**src/rtl/axi4_lite_manager.sv**
```systemverilog
// Single-outstanding AXI4-Lite manager: turns a simple request/response port into AW/W/B or AR/R traffic.
// Optional macro AXI4_LITE_MANAGER_RESP_CHECK_EN reports non-OKAY bresp/rresp on resp_err.
module axi4_lite_manager #(
  parameter int ADDR_WIDTH = 32,
  parameter int DATA_WIDTH = 32
) (
  input  logic                    aclk,
  input  logic                    areset,
  input  logic                    req_valid,
  output logic                    req_ready,
  input  logic                    req_write,
  input  logic [ADDR_WIDTH-1:0]   req_addr,
  input  logic [DATA_WIDTH-1:0]   req_wdata,
  input  logic [DATA_WIDTH/8-1:0] req_wstrb,
  output logic                    resp_valid,
  input  logic                    resp_ready,
  output logic [DATA_WIDTH-1:0]   resp_rdata,
  output logic                    resp_err,
  output logic [ADDR_WIDTH-1:0]   awaddr,
  output logic                    awvalid,
  input  logic                    awready,
  output logic [2:0]              awprot,
  output logic [DATA_WIDTH-1:0]   wdata,
  output logic [DATA_WIDTH/8-1:0] wstrb,
  output logic                    wvalid,
  input  logic                    wready,
  input  logic [1:0]              bresp,
  input  logic                    bvalid,
  output logic                    bready,
  output logic [ADDR_WIDTH-1:0]   araddr,
  output logic                    arvalid,
  input  logic                    arready,
  output logic [2:0]              arprot,
  input  logic [DATA_WIDTH-1:0]   rdata,
  input  logic [1:0]              rresp,
  input  logic                    rvalid,
  output logic                    rready
);

  // state        | meaning
  // IDLE         | waiting for a request, req_ready high
  // WR_ADDR_DATA | AW and W in flight, each retired independently
  // WR_RESP      | waiting for B
  // RD_ADDR      | AR in flight
  // RD_DATA      | waiting for R
  // RESP         | presenting the response to the requester
  localparam logic [2:0] IDLE         = 3'd0;
  localparam logic [2:0] WR_ADDR_DATA = 3'd1;
  localparam logic [2:0] WR_RESP      = 3'd2;
  localparam logic [2:0] RD_ADDR      = 3'd3;
  localparam logic [2:0] RD_DATA      = 3'd4;
  localparam logic [2:0] RESP         = 3'd5;

  logic [2:0]              state_q, state_d;
  logic                    awvalid_q, awvalid_d;
  logic                    wvalid_q, wvalid_d;
  logic                    arvalid_q, arvalid_d;
  logic [ADDR_WIDTH-1:0]   awaddr_q, awaddr_d;
  logic [ADDR_WIDTH-1:0]   araddr_q, araddr_d;
  logic [DATA_WIDTH-1:0]   wdata_q, wdata_d;
  logic [DATA_WIDTH/8-1:0] wstrb_q, wstrb_d;
  logic [DATA_WIDTH-1:0]   rdata_q, rdata_d;
  logic                    aw_done, w_done;

  // A channel is done once its valid has dropped or it handshakes this cycle.
  assign aw_done = !awvalid_q || awready;
  assign w_done  = !wvalid_q || wready;

  always_comb begin
    state_d   = state_q;
    awvalid_d = awvalid_q;
    wvalid_d  = wvalid_q;
    arvalid_d = arvalid_q;
    awaddr_d  = awaddr_q;
    araddr_d  = araddr_q;
    wdata_d   = wdata_q;
    wstrb_d   = wstrb_q;
    rdata_d   = rdata_q;
    unique case (state_q)
      IDLE: begin
        if (req_valid) begin
          if (req_write) begin
            state_d   = WR_ADDR_DATA;
            awvalid_d = 1'b1;
            wvalid_d  = 1'b1;
            awaddr_d  = req_addr;
            wdata_d   = req_wdata;
            wstrb_d   = req_wstrb;
          end else begin
            state_d   = RD_ADDR;
            arvalid_d = 1'b1;
            araddr_d  = req_addr;
          end
        end
      end
      WR_ADDR_DATA: begin
        if (awvalid_q && awready) awvalid_d = 1'b0;
        if (wvalid_q && wready)   wvalid_d  = 1'b0;
        if (aw_done && w_done)    state_d   = WR_RESP;
      end
      WR_RESP: begin
        if (bvalid) begin
          state_d = RESP;
          rdata_d = '0;
        end
      end
      RD_ADDR: begin
        if (arready) begin
          arvalid_d = 1'b0;
          state_d   = RD_DATA;
        end
      end
      RD_DATA: begin
        if (rvalid) begin
          rdata_d = rdata;
          state_d = RESP;
        end
      end
      RESP: begin
        if (resp_ready) state_d = IDLE;
      end
      default: state_d = IDLE;
    endcase
  end

  always_ff @(posedge aclk) begin
    if (areset) begin
      state_q   <= IDLE;
      awvalid_q <= 1'b0;
      wvalid_q  <= 1'b0;
      arvalid_q <= 1'b0;
      awaddr_q  <= '0;
      araddr_q  <= '0;
      wdata_q   <= '0;
      wstrb_q   <= '0;
      rdata_q   <= '0;
    end else begin
      state_q   <= state_d;
      awvalid_q <= awvalid_d;
      wvalid_q  <= wvalid_d;
      arvalid_q <= arvalid_d;
      awaddr_q  <= awaddr_d;
      araddr_q  <= araddr_d;
      wdata_q   <= wdata_d;
      wstrb_q   <= wstrb_d;
      rdata_q   <= rdata_d;
    end
  end

`ifdef AXI4_LITE_MANAGER_RESP_CHECK_EN
  logic err_q;

  always_ff @(posedge aclk) begin
    if (areset)                             err_q <= 1'b0;
    else if (state_q == WR_RESP && bvalid)  err_q <= (bresp != 2'b00);
    else if (state_q == RD_DATA && rvalid)  err_q <= (rresp != 2'b00);
  end

  assign resp_err = err_q;
`else
  logic unused_resp;
  assign unused_resp = ^{bresp, rresp};
  assign resp_err    = 1'b0;
`endif

  assign req_ready  = (state_q == IDLE);
  assign bready     = (state_q == WR_RESP);
  assign rready     = (state_q == RD_DATA);
  assign resp_valid = (state_q == RESP);
  assign resp_rdata = rdata_q;
  assign awvalid    = awvalid_q;
  assign wvalid     = wvalid_q;
  assign arvalid    = arvalid_q;
  assign awaddr     = awaddr_q;
  assign araddr     = araddr_q;
  assign wdata      = wdata_q;
  assign wstrb      = wstrb_q;
  assign awprot     = 3'b000;
  assign arprot     = 3'b000;

endmodule

```
**config.mk**
```make
export PLATFORM = asap7
export DESIGN_NAME = axi4_lite_manager
export DESIGN_NICKNAME = d
export VERILOG_FILES = /design/src/rtl/axi4_lite_manager.sv
export SDC_FILE = /design/constraint.sdc
export NUM_CORES = 1
export LEC_CHECK = 0
export ABC_AREA = 1
export BUFFER_PORTS_ARGS = -buffer_cell BUFx3_ASAP7_75t_R
export CELL_PAD_IN_SITES_DETAIL_PLACEMENT = 1
export CELL_PAD_IN_SITES_GLOBAL_PLACEMENT = 2
export CORE_ASPECT_RATIO = 2
export CORE_UTILIZATION = 32
export CORNER = WC
export CTS_BUF_LIST = BUFx8_ASAP7_75t_R
export DETAILED_ROUTE_END_ITERATION = 8
export PLACE_DENSITY_LB_ADDON = 0.1
export SLEW_MARGIN = 20
export SYNTH_ARGS = -nofsm -noshare
export SYNTH_HDL_FRONTEND = slang
export SYNTH_SLANG_ARGS = --single-unit
```
**constraint.sdc**
```tcl
# times in ps, capacitances in fF
create_clock -name aclk -period 475 [get_ports aclk]
set_input_delay 23.75 -clock aclk [delete_from_list [all_inputs] [get_ports aclk]]
set_output_delay 23.75 -clock aclk [all_outputs]
set_load 2 [all_outputs]
```
## After elaboration in Yosys (flattened, before gate mapping)

Cells that the tools add are included.

- Register bits: 138
- Input port bits: 114

- Eq/ne operators: 15
- Multiplexer cells: 21
- Bitwise operators: 1
- Reduce and logical (&&, ||, !) cells: 18

Operator list:

| kind | count |
|---|---|
| 32-bit two-way mux | 2 |
| 32-bit one-hot mux with 2 select lines | 1 |
| 3-bit two-way mux | 6 |
| 3-bit one-hot mux with 6 select lines | 1 |
| 2-bit inequality test (second input constant) | 8 |
| 4-bit AND reduction | 3 |
| 3-bit AND reduction | 3 |
| 1-bit two-way mux | 7 |
| 3-bit by 2-bit == test with 1-bit output (second input constant) | 2 |
| 3-bit == test (second input constant) | 2 |
| 1-bit one-hot mux with 2 select lines | 3 |
| 6-bit AND reduction | 1 |
| 2-bit nonzero test | 3 |
| 2-bit by 1-bit inequality test with 1-bit output (second input constant) | 2 |
| 3-bit by 1-bit == test with 1-bit output (second input constant) | 1 |
| 1-bit logical AND | 3 |
| 3-bit zero test | 1 |
| 1-bit zero test | 2 |
| 1-bit logical OR | 2 |
| 2-bit two-way mux | 1 |
| 1-bit inverter | 1 |

## Logic depth before layout (Yosys ltp)

Gate-level depths: netlist of run 1.

- Depth after elaboration: 5
- Mapped depth: 9

## Worst setup path after synthesis of run 1

No wires, ideal clock.

- Path kind: reg2reg
- Start: register state_q[0]
- End: register rdata_q[1], in the netlist resp_rdata[1]
- Arrival time: 376.8 ps
- Required time: 445.0 ps
- Setup slack: 68.2 ps
- Stages on the path, launching flop included: 9
- Period minus slack after synthesis: 406.8 ps
- Cells stage by stage: DFFHQNx1 NAND2x2 NOR2x2 NAND2x2 INVx3 AOI21x1 BUFx6f AOI22x1 NOR2x2

- Cells in the longest elaborated chain, start to end: 3

Ends and longest elaborated chain:

| item | line | RTL |
|---|---|---|
| from (decl) | 54 | `logic [2:0] state_q, state_d;` |
| from (signal assigned) | 138 | `state_q <= state_d;` |
| 3-bit == test (*) | - |  |
| via rready | 37 | `output logic rready` |
| 2-bit inequality test (no source line) / 2-bit nonzero test (equally long branches) | - |  |
| 3-bit AND reduction (no source line) | - |  |
| to (signal assigned) | 146 | `rdata_q <= rdata_d;` |
| to (decl) | 62 | `logic [DATA_WIDTH-1:0] rdata_q, rdata_d;` |

The timed path passes the listed nets; every way through them passes the cells marked *.
A chain may end at the register's enable or synchronous reset.

## Worst setup path in the final report of run 1

- Start: register state_q[0]
- End: register rdata_q[28], in the netlist resp_rdata[28]

- Cells in the longest elaborated chain, start to end: 3

Ends and longest elaborated chain:

| item | line | RTL |
|---|---|---|
| 3-bit == test / 3-bit by 2-bit == test with 1-bit output (equally long branches) | 79 | `unique case (state_q)` |
| 2-bit inequality test (no source line) / 2-bit nonzero test (equally long branches) | - |  |
| 3-bit AND reduction (no source line) | - |  |

Parallel ways exist; a longest one is shown, timed or not.

==> summary.md, run 1 <==
| Metric | Value |
|---|---|
| Die Width | `~14 um` |
| Ant. Diodes | `0` |
| Largest net degree at the start of global routing | `between 60 and 70` |
| GRT Overall Usage | `approximately 8.0%` |
| Maximum vdd drop | `2110 uV` |
| Post-layout util | `approximately 46%` |
| Worst hold path type | `primary input to flop` |
| Final Setup Violations | `0` |
| WL per Instance | `approximately 1.7 um` |
| Congestion Overflow GR | `0` |
| Die area | `361 um2` |
| First-pass GRT wire length | `3.60 mm` |
| Worst Tran Pin Value | `roughly 180 ps` |
| Pwr Density | `slightly below 8000 mW/mm2` |
| Latest clock arrival within the worst-skew pair | `~91 ps` |
| Leak | `1790 nW` |
| CTS tree | `done` |
| 1st-iter DRT viols | `between 100 and 150` |
| DRT M2 WL | `roughly 950 um` |
| Synth cell types | `25` |
| Clock Tree Root | `BUFx8` |
| Vias | `around 7000` |
| CP Capture Type | `flop` |
| TritonCTS Buffers | `17` |
| Max Clock Freq | `roughly 2300 MHz` |
| Synthesized cell area | `about 90 um2` |
| Deepest clock path buffer count | `2` |
| Post-route setup TNS | `0 ps` |
| Clock transition at path regs | `approximately 23 ps` |
| Gp weighted congestion | `between 0.5 and 0.6` |
| Status | `finished, final reports clean` |
| Critical path class | `flop to flop` |
| Critical Path RT | `555 ps` |
| Post-DR vias/cell | `about 5.4` |
| Fin crit period | `442 ps` |
| Synth warn | `1` |
| Area Overhead vs Synth | `43.4%` |
| Core Area | `282 um2` |
| Std cell rows | `88` |
| Crit-path slowest cell | `DFFHQNx1` |
| Final hold vios | `0` |
| H-tree depth | `4` |
| DRC | `0` |
| Post-synthesis sequential area ratio | `between 40 and 50%` |
| Yosys top cell area share | `around 44%` |
| Critical Path, Cell by Cell | `NAND2x2 > NOR2x2 > NAND2x2 > INVx3 > BUFx5 > AOI22x1 > NOR2x2` |
| Layout cell share with drive strength beyond 1 | `around half` |
| Startpoint Class | `flop` |
| Gate Count Post-Synth | `about 720` |
| Pre-antenna DRT Iters | `4` |
| Clock Sink Count | `138` |
| Worst slack, placed | `~27 ps` |
| Arrival time worst endpoint | `approximately 520 ps` |
| Detail Route Antenna Nets | `0` |
| Die height | `25.9 um` |
| Post-Route WL | `between 2 and 2.5 mm` |
| Initial core utilization | `between 30% and 40%` |
| Max_slew headroom | `a little over two fifths` |
| RSZ-0062 raised after global routing | `no` |
| Largest fanout on the critical path | `29` |
| I/O Buffers | `248` |
| Top Ports | `260` |
| Synth top area cells | `DFFHQNx1 (44%), AOI21x1 (14%), OA21x2 (11%), INVx1 (10%), AOI22x1 (5.1%)` |
| Max incr delay on CP | `between 100 and 150 ps` |
| Nets | `roughly 1200` |
| Skew final | `between 5 and 6 ps` |
| M4 WL | `about 300 um` |
| Yosys top cell by area | `DFFHQNx1` |
| Dpl hpwl | `1.65 mm` |
| Tcrit/Tclk final | `between 90% and 100%` |
| M3 routed WL | `approximately 930 um` |
| Final Worst Setup Slack | `33.0 ps` |
| Vias in the first global route | `around 7000` |
| Max-Cap Viols | `0` |
| Final Max Tran Viols | `0` |
| Average size of a mapped cell | `about 0.13 um2` |
| CTS resizes | `0` |
| Yosys reg bits | `138` |
| Setup Buffers After CTS | `0` |
[worst paths after layout]
check	startpoint	end	slack (ps)	depth (start not counted)
hold reg to reg	resp_rdata[31]	resp_rdata[31]	101	3
setup reg to reg	state_q[0]	resp_rdata[28]	33	7
setup / recovery	state_q[0]	resp_rdata[28]	33	7
hold / removal	wready	wvalid	6	5
[critical path, delay by kind of cell (launching register included)]
kind                   cells  cell delay [ps]
AO/OA/AOI/OAI              1               58
flip-flops                 1              110
buffers and inverters      2               92
AND/OR/NAND/NOR            4              145
[power by group]
group          total, mW  switching (mW)  internal [mW]  leakage (nW)
registers          0.390          0.0172          0.372           366
clock network      0.224           0.105          0.119          79.1
logic              0.419           0.226          0.192          1350
[registers in the layout, indices dropped and copies added (netlist names), 3 cells and up]
name	count
araddr	32
wdata	32
state_q	3
wstrb	4
resp_rdata	32
awaddr	32
[synthesized netlist by cell type]
master,instances
NAND2x1,8
BUFx4f,1
OA211x2,2
AND3x1,1
AOI22x1,32
NAND3x1,7
DFFHQNx1,138
AO21x1,3
TIELOx1,1
BUFx2,27
OR3x1,1
NOR2x2,32
OA21x2,100
BUFx3,18
NOR3x1,2
NOR2x1,17
INVx1,212
BUFx6f,4
BUFx4,4
AND4x1,1
INVx2,2
NAND2x2,2
AOI21x1,106
INVx3,1
OAI21x1,2
[area by class of cell]
class                      count  area, um2
fill                        2010        151
sequential                   138       40.2
multi-input combinational    316       36.8
timing repair buffer         411       34.5
inverter                     215       9.46
tap                          176       5.13
clock buffer                  20       3.50
clock inverter                12      0.889
tie                            7      0.306
[per-layer routing]
metal / global-route usage, % / up-vias
M5: 3.10 / 3
M2: 17.4 / 3572
M6: 0 / 2
M7: 0 / -
M1: - / 2962
M4: 5.40 / 98
M3: 13.7 / 371
[repair_timing]
item / CTS / global route
hold buffers: 136 / 4
endpoints found under the hold margin: 134 / 4
endpoints found under the setup margin: 0 / 0
[cells in the final DEF, fill, tap and decap left out, drive strengths merged]
master | netlist | routed
AND3 | 1 | 1
AND4 | 1 | 1
AO21 | 3 | 3
AOI21 | 106 | 106
AOI22 | 32 | 32
BUF | 54 | 431
DFFHQN | 138 | 138
INV | 215 | 227
NAND2 | 10 | 10
NAND3 | 7 | 7
NOR2 | 49 | 49
NOR3 | 2 | 2
OA21 | 100 | 100
OA211 | 2 | 2
OAI21 | 2 | 2
OR3 | 1 | 1
TIELO | 1 | 7
[cells by family (layout without fill, tap and decap cells)]
logic type             count (synthesis)  in the layout  synth area share, %
buffers and inverters                269            658                 15.5
AO/OA/AOI/OAI                        245            245                 30.7
flip-flops                           138            138                 44.1
AND/OR/NAND/NOR                       71             71                 9.72
other                                  1              7               0.0479
[per-stage QoR]
stage	cell area, um2	hold WS [ps]	power [mW]	std cells
final	131	6.12	1.03	1295
after global routing	131	0.609	1.08	1295
after CTS	131	0.114	1.05	1291
after detailed placement	116	58.3	0.808	1123
after global placement	116	57.7	0.807	1123
after floorplan	91.5	31.8	0.682	730
No activity file was read; power rests on OpenSTA's default activity.
==> run 2, diff against run 1 <==
--- a/config.mk
+++ b/config.mk
@@ -14,7 +14,7 @@
 export CORNER = WC
 export CTS_BUF_LIST = BUFx8_ASAP7_75t_R
 export DETAILED_ROUTE_END_ITERATION = 8
-export PLACE_DENSITY_LB_ADDON = 0.1
+export PLACE_DENSITY = 0.84
 export SLEW_MARGIN = 20
 export SYNTH_ARGS = -nofsm -noshare
 export SYNTH_HDL_FRONTEND = slang
==> summary.md, run 2 (synthesis results as in run 1) <==
| Metric | Value |
|---|---|
| Post-layout util | `45.9% (-0.40 points)` |
| Pwr Density | `7910 mW/mm2 (+0.25%)` |
| Clock transition at path regs | `23 ps (about the same)` |
| M4 WL | `343 um (+16%)` |
| Congestion Overflow GR | `0 (unchanged)` |
| Die height | `25.9 um (unchanged)` |
| Nets | `1207 (-1.1%)` |
| Multi-input logic area | `36.8 um2 (unchanged)` |
| Vias | `7173 (+2.4%)` |
| RSZ-0062 raised after global routing | `no` |
| GRT Overall Usage | `8.17% (+0.22 points)` |
| Leak | `1770 nW (-1.3%)` |
| Final Max Tran Viols | `0 (unchanged)` |
| Critical Path RT | `543 ps (-12 ps)` |
| WL per Instance | `1.84 um (+5.2%)` |
| Worst slack, placed | `29.8 ps (+2.93 ps)` |
| DRT M2 WL | `976 um (+3.1%)` |
| Max-Cap Viols | `0 (unchanged)` |
| Reg-to-reg setup timing slack | `27 ps (-6 ps)` |
| Top Ports | `260 (unchanged)` |
| M3 routed WL | `962 um (+3.8%)` |
| Gp weighted congestion | `0.562 (+3.9%)` |
| Largest net degree at the start of global routing | `68 (+1.5%)` |
| Clock Tree Root | `BUFx8` |
| Hold slack | `5.85 ps (-0.270 ps)` |
| Vias in the first global route | `7117 (+2.1%)` |
| Cell internal pwr | `0.677 mW (-0.82%)` |
| First-pass GRT wire length | `3.75 mm (+4.3%)` |
| Switching fraction of total power | `33.9% (+0.13 points)` |
| Pre-antenna DRT Iters | `3 (-1)` |
| Core Area | `282 um2 (unchanged)` |
| Final Worst Setup Slack | `27.1 ps (-5.88 ps)` |
| FF-to-FF Start | `state_q[1]` |
| Clock Sink Count | `138 (unchanged)` |
| Detail Route Antenna Nets | `0 (unchanged)` |
| Worst Tran Pin Value | `167 ps (-15.7 ps)` |
| Worst r2r dst | `resp_rdata[26]` |
| CTS tree | `done` |
| Deepest clock path buffer count | `2 (unchanged)` |
| Placed Instances | `1116 (-0.62%)` |
| Top Layer Used | `M5` |
| I/O Buffers | `248 (unchanged)` |
| Die Width | `13.9 um (unchanged)` |
| 1st-iter DRT viols | `85 (-16%)` |
| Fillers | `1941 (-3.4%)` |
| Largest fanout on the critical path | `32 (+10%)` |
| Comb pwr share | `40.1% (-0.5 points)` |
| Post-Route WL | `2.35 mm (+4.0%)` |
| Most common cell after layout, fill and taps aside | `BUFx3` |
| Latest clock arrival within the worst-skew pair | `90 ps (about the same)` |
| Layout cell share with drive strength beyond 1 | `51.4% (-0.52 points)` |
| Die area | `361 um2 (unchanged)` |
| Fin cells | `1281 (-1.1%)` |
| Final hold vios | `0 (unchanged)` |
| H-tree depth | `4 (unchanged)` |
| Setup Buffers After CTS | `0 (unchanged)` |
| DRC | `0 (unchanged)` |
| CP Capture Type | `flop` |
| Startpoint Class | `flop` |
| Std cell rows | `88 (unchanged)` |
| Max_slew headroom | `47.9% (+4.9 points)` |
| Worst hold path type | `primary input to flop` |
| Maximum vdd drop | `1990 uV (-6.1%)` |
| Critical path class | `flop to flop` |
| Dpl hpwl | `1.67 mm (+1.2%)` |
| Ant. Diodes | `0 (unchanged)` |
| Worst Setup EP | `resp_rdata[26]` |
| Fin crit period | `448 ps (+5.88 ps)` |
| Post-route setup TNS | `0 ps (unchanged)` |
| Seq pwr share | `38.2% (+0.5 points)` |
| Clock network fraction of design power | `21.7% (about the same)` |
| Net Switching | `0.347 mW (-0.24%)` |
| TritonCTS Buffers | `17 (unchanged)` |
| Arrival time worst endpoint | `516 ps (-6 ps)` |
| Max Clock Freq | `2230 MHz (-1.3%)` |
| Path depth of the worst reg2reg path | `8 (+1)` |
| Skew final | `4.62 ps (-0.571 ps)` |
| Status | `finished, final reports clean` |
| Register area | `40.2 um2 (unchanged)` |
| Tcrit/Tclk final | `94.3% (+1.2 points)` |
| Area Overhead vs Synth | `42.1%` |
| Crit path from | `state_q[1]` |
| Initial core utilization | `32.3% (unchanged)` |
| Post-DR vias/cell | `5.60 (+3.5%)` |
| Final Setup Violations | `0 (unchanged)` |
| Most frequent cells in the layout | `BUFx3 (251), INVx1 (212), DFFHQNx1 (138)` |
## run 2: cell count changes in the layout (fill, tap and decap cells not counted), sizes merged
cell / before / now
INV: 227 / 226
BUF: 431 / 418
## run 2: metrics by stage
stage	total power [mW]	instance area, um2
final	1.03	130
after global routing	1.07	130
after CTS	1.04	130
after detailed placement	0.800	116
after global placement	0.797	116
after floorplan	0.682	91.5
## run 2: power groups by stage
stage	clock (mW)	sequential, mW	combinational (mW)
6_report	0.223	0.392	0.411
3_3_place_gp	0	0.401	0.396
3_5_place_dp	0	0.402	0.398
5_1_grt	0.238	0.394	0.435
2_1_floorplan	0	0.397	0.285
4_1_cts	0.229	0.392	0.416
## run 2: what timing repair did
action | CTS | global route
endpoints found under the hold margin | 134 | 0
resized for setup | 0 | 0
hold buffers | 134 | 0
endpoints found under the setup margin | 0 | 0
## run 2: worst min-delay path by stage
stage                                 to  slack, ps  cells past startpoint       from
after global placement    resp_rdata[31]         58                      3  rdata[31]
after global routing             awvalid          1                      5    awready
final                             wvalid          6                      5     wready
after CTS                         wvalid          1                      5     wready
after detailed placement  resp_rdata[31]         59                      3  rdata[31]
after floorplan            resp_rdata[0]         32                      2   rdata[0]
## run 2: metal layers
layer  vias to the layer above  global-route usage (%)
M4                          66                    5.75
M6                           0                       0
M5                           0                    2.68
M2                        3721                    18.2
M1                        2935                       -
M3                         451                    14.0
M7                           -                       0
## run 2: area by class of cell
| type | instances | area share [%] |
|---|---|---|
| clock buffer | 20 | 2.70 |
| clock inverter | 11 | 0.663 |
| inverter | 215 | 7.30 |
| multi-input combinational | 316 | 28.4 |
| sequential | 138 | 31.0 |
| tap | 176 | 3.96 |
| tie | 7 | 0.236 |
| timing repair buffer | 398 | 25.7 |
## run 2: worst max-delay path, cell delays in order, from the launching register on
cell and delay (ps):
DFFHQNx1 120, NAND2x2 64, NOR2x2 41, NAND2x2 25, INVx3 14, AOI21x1 17
BUFx5 73, AOI22x1 42, NOR2x2 19
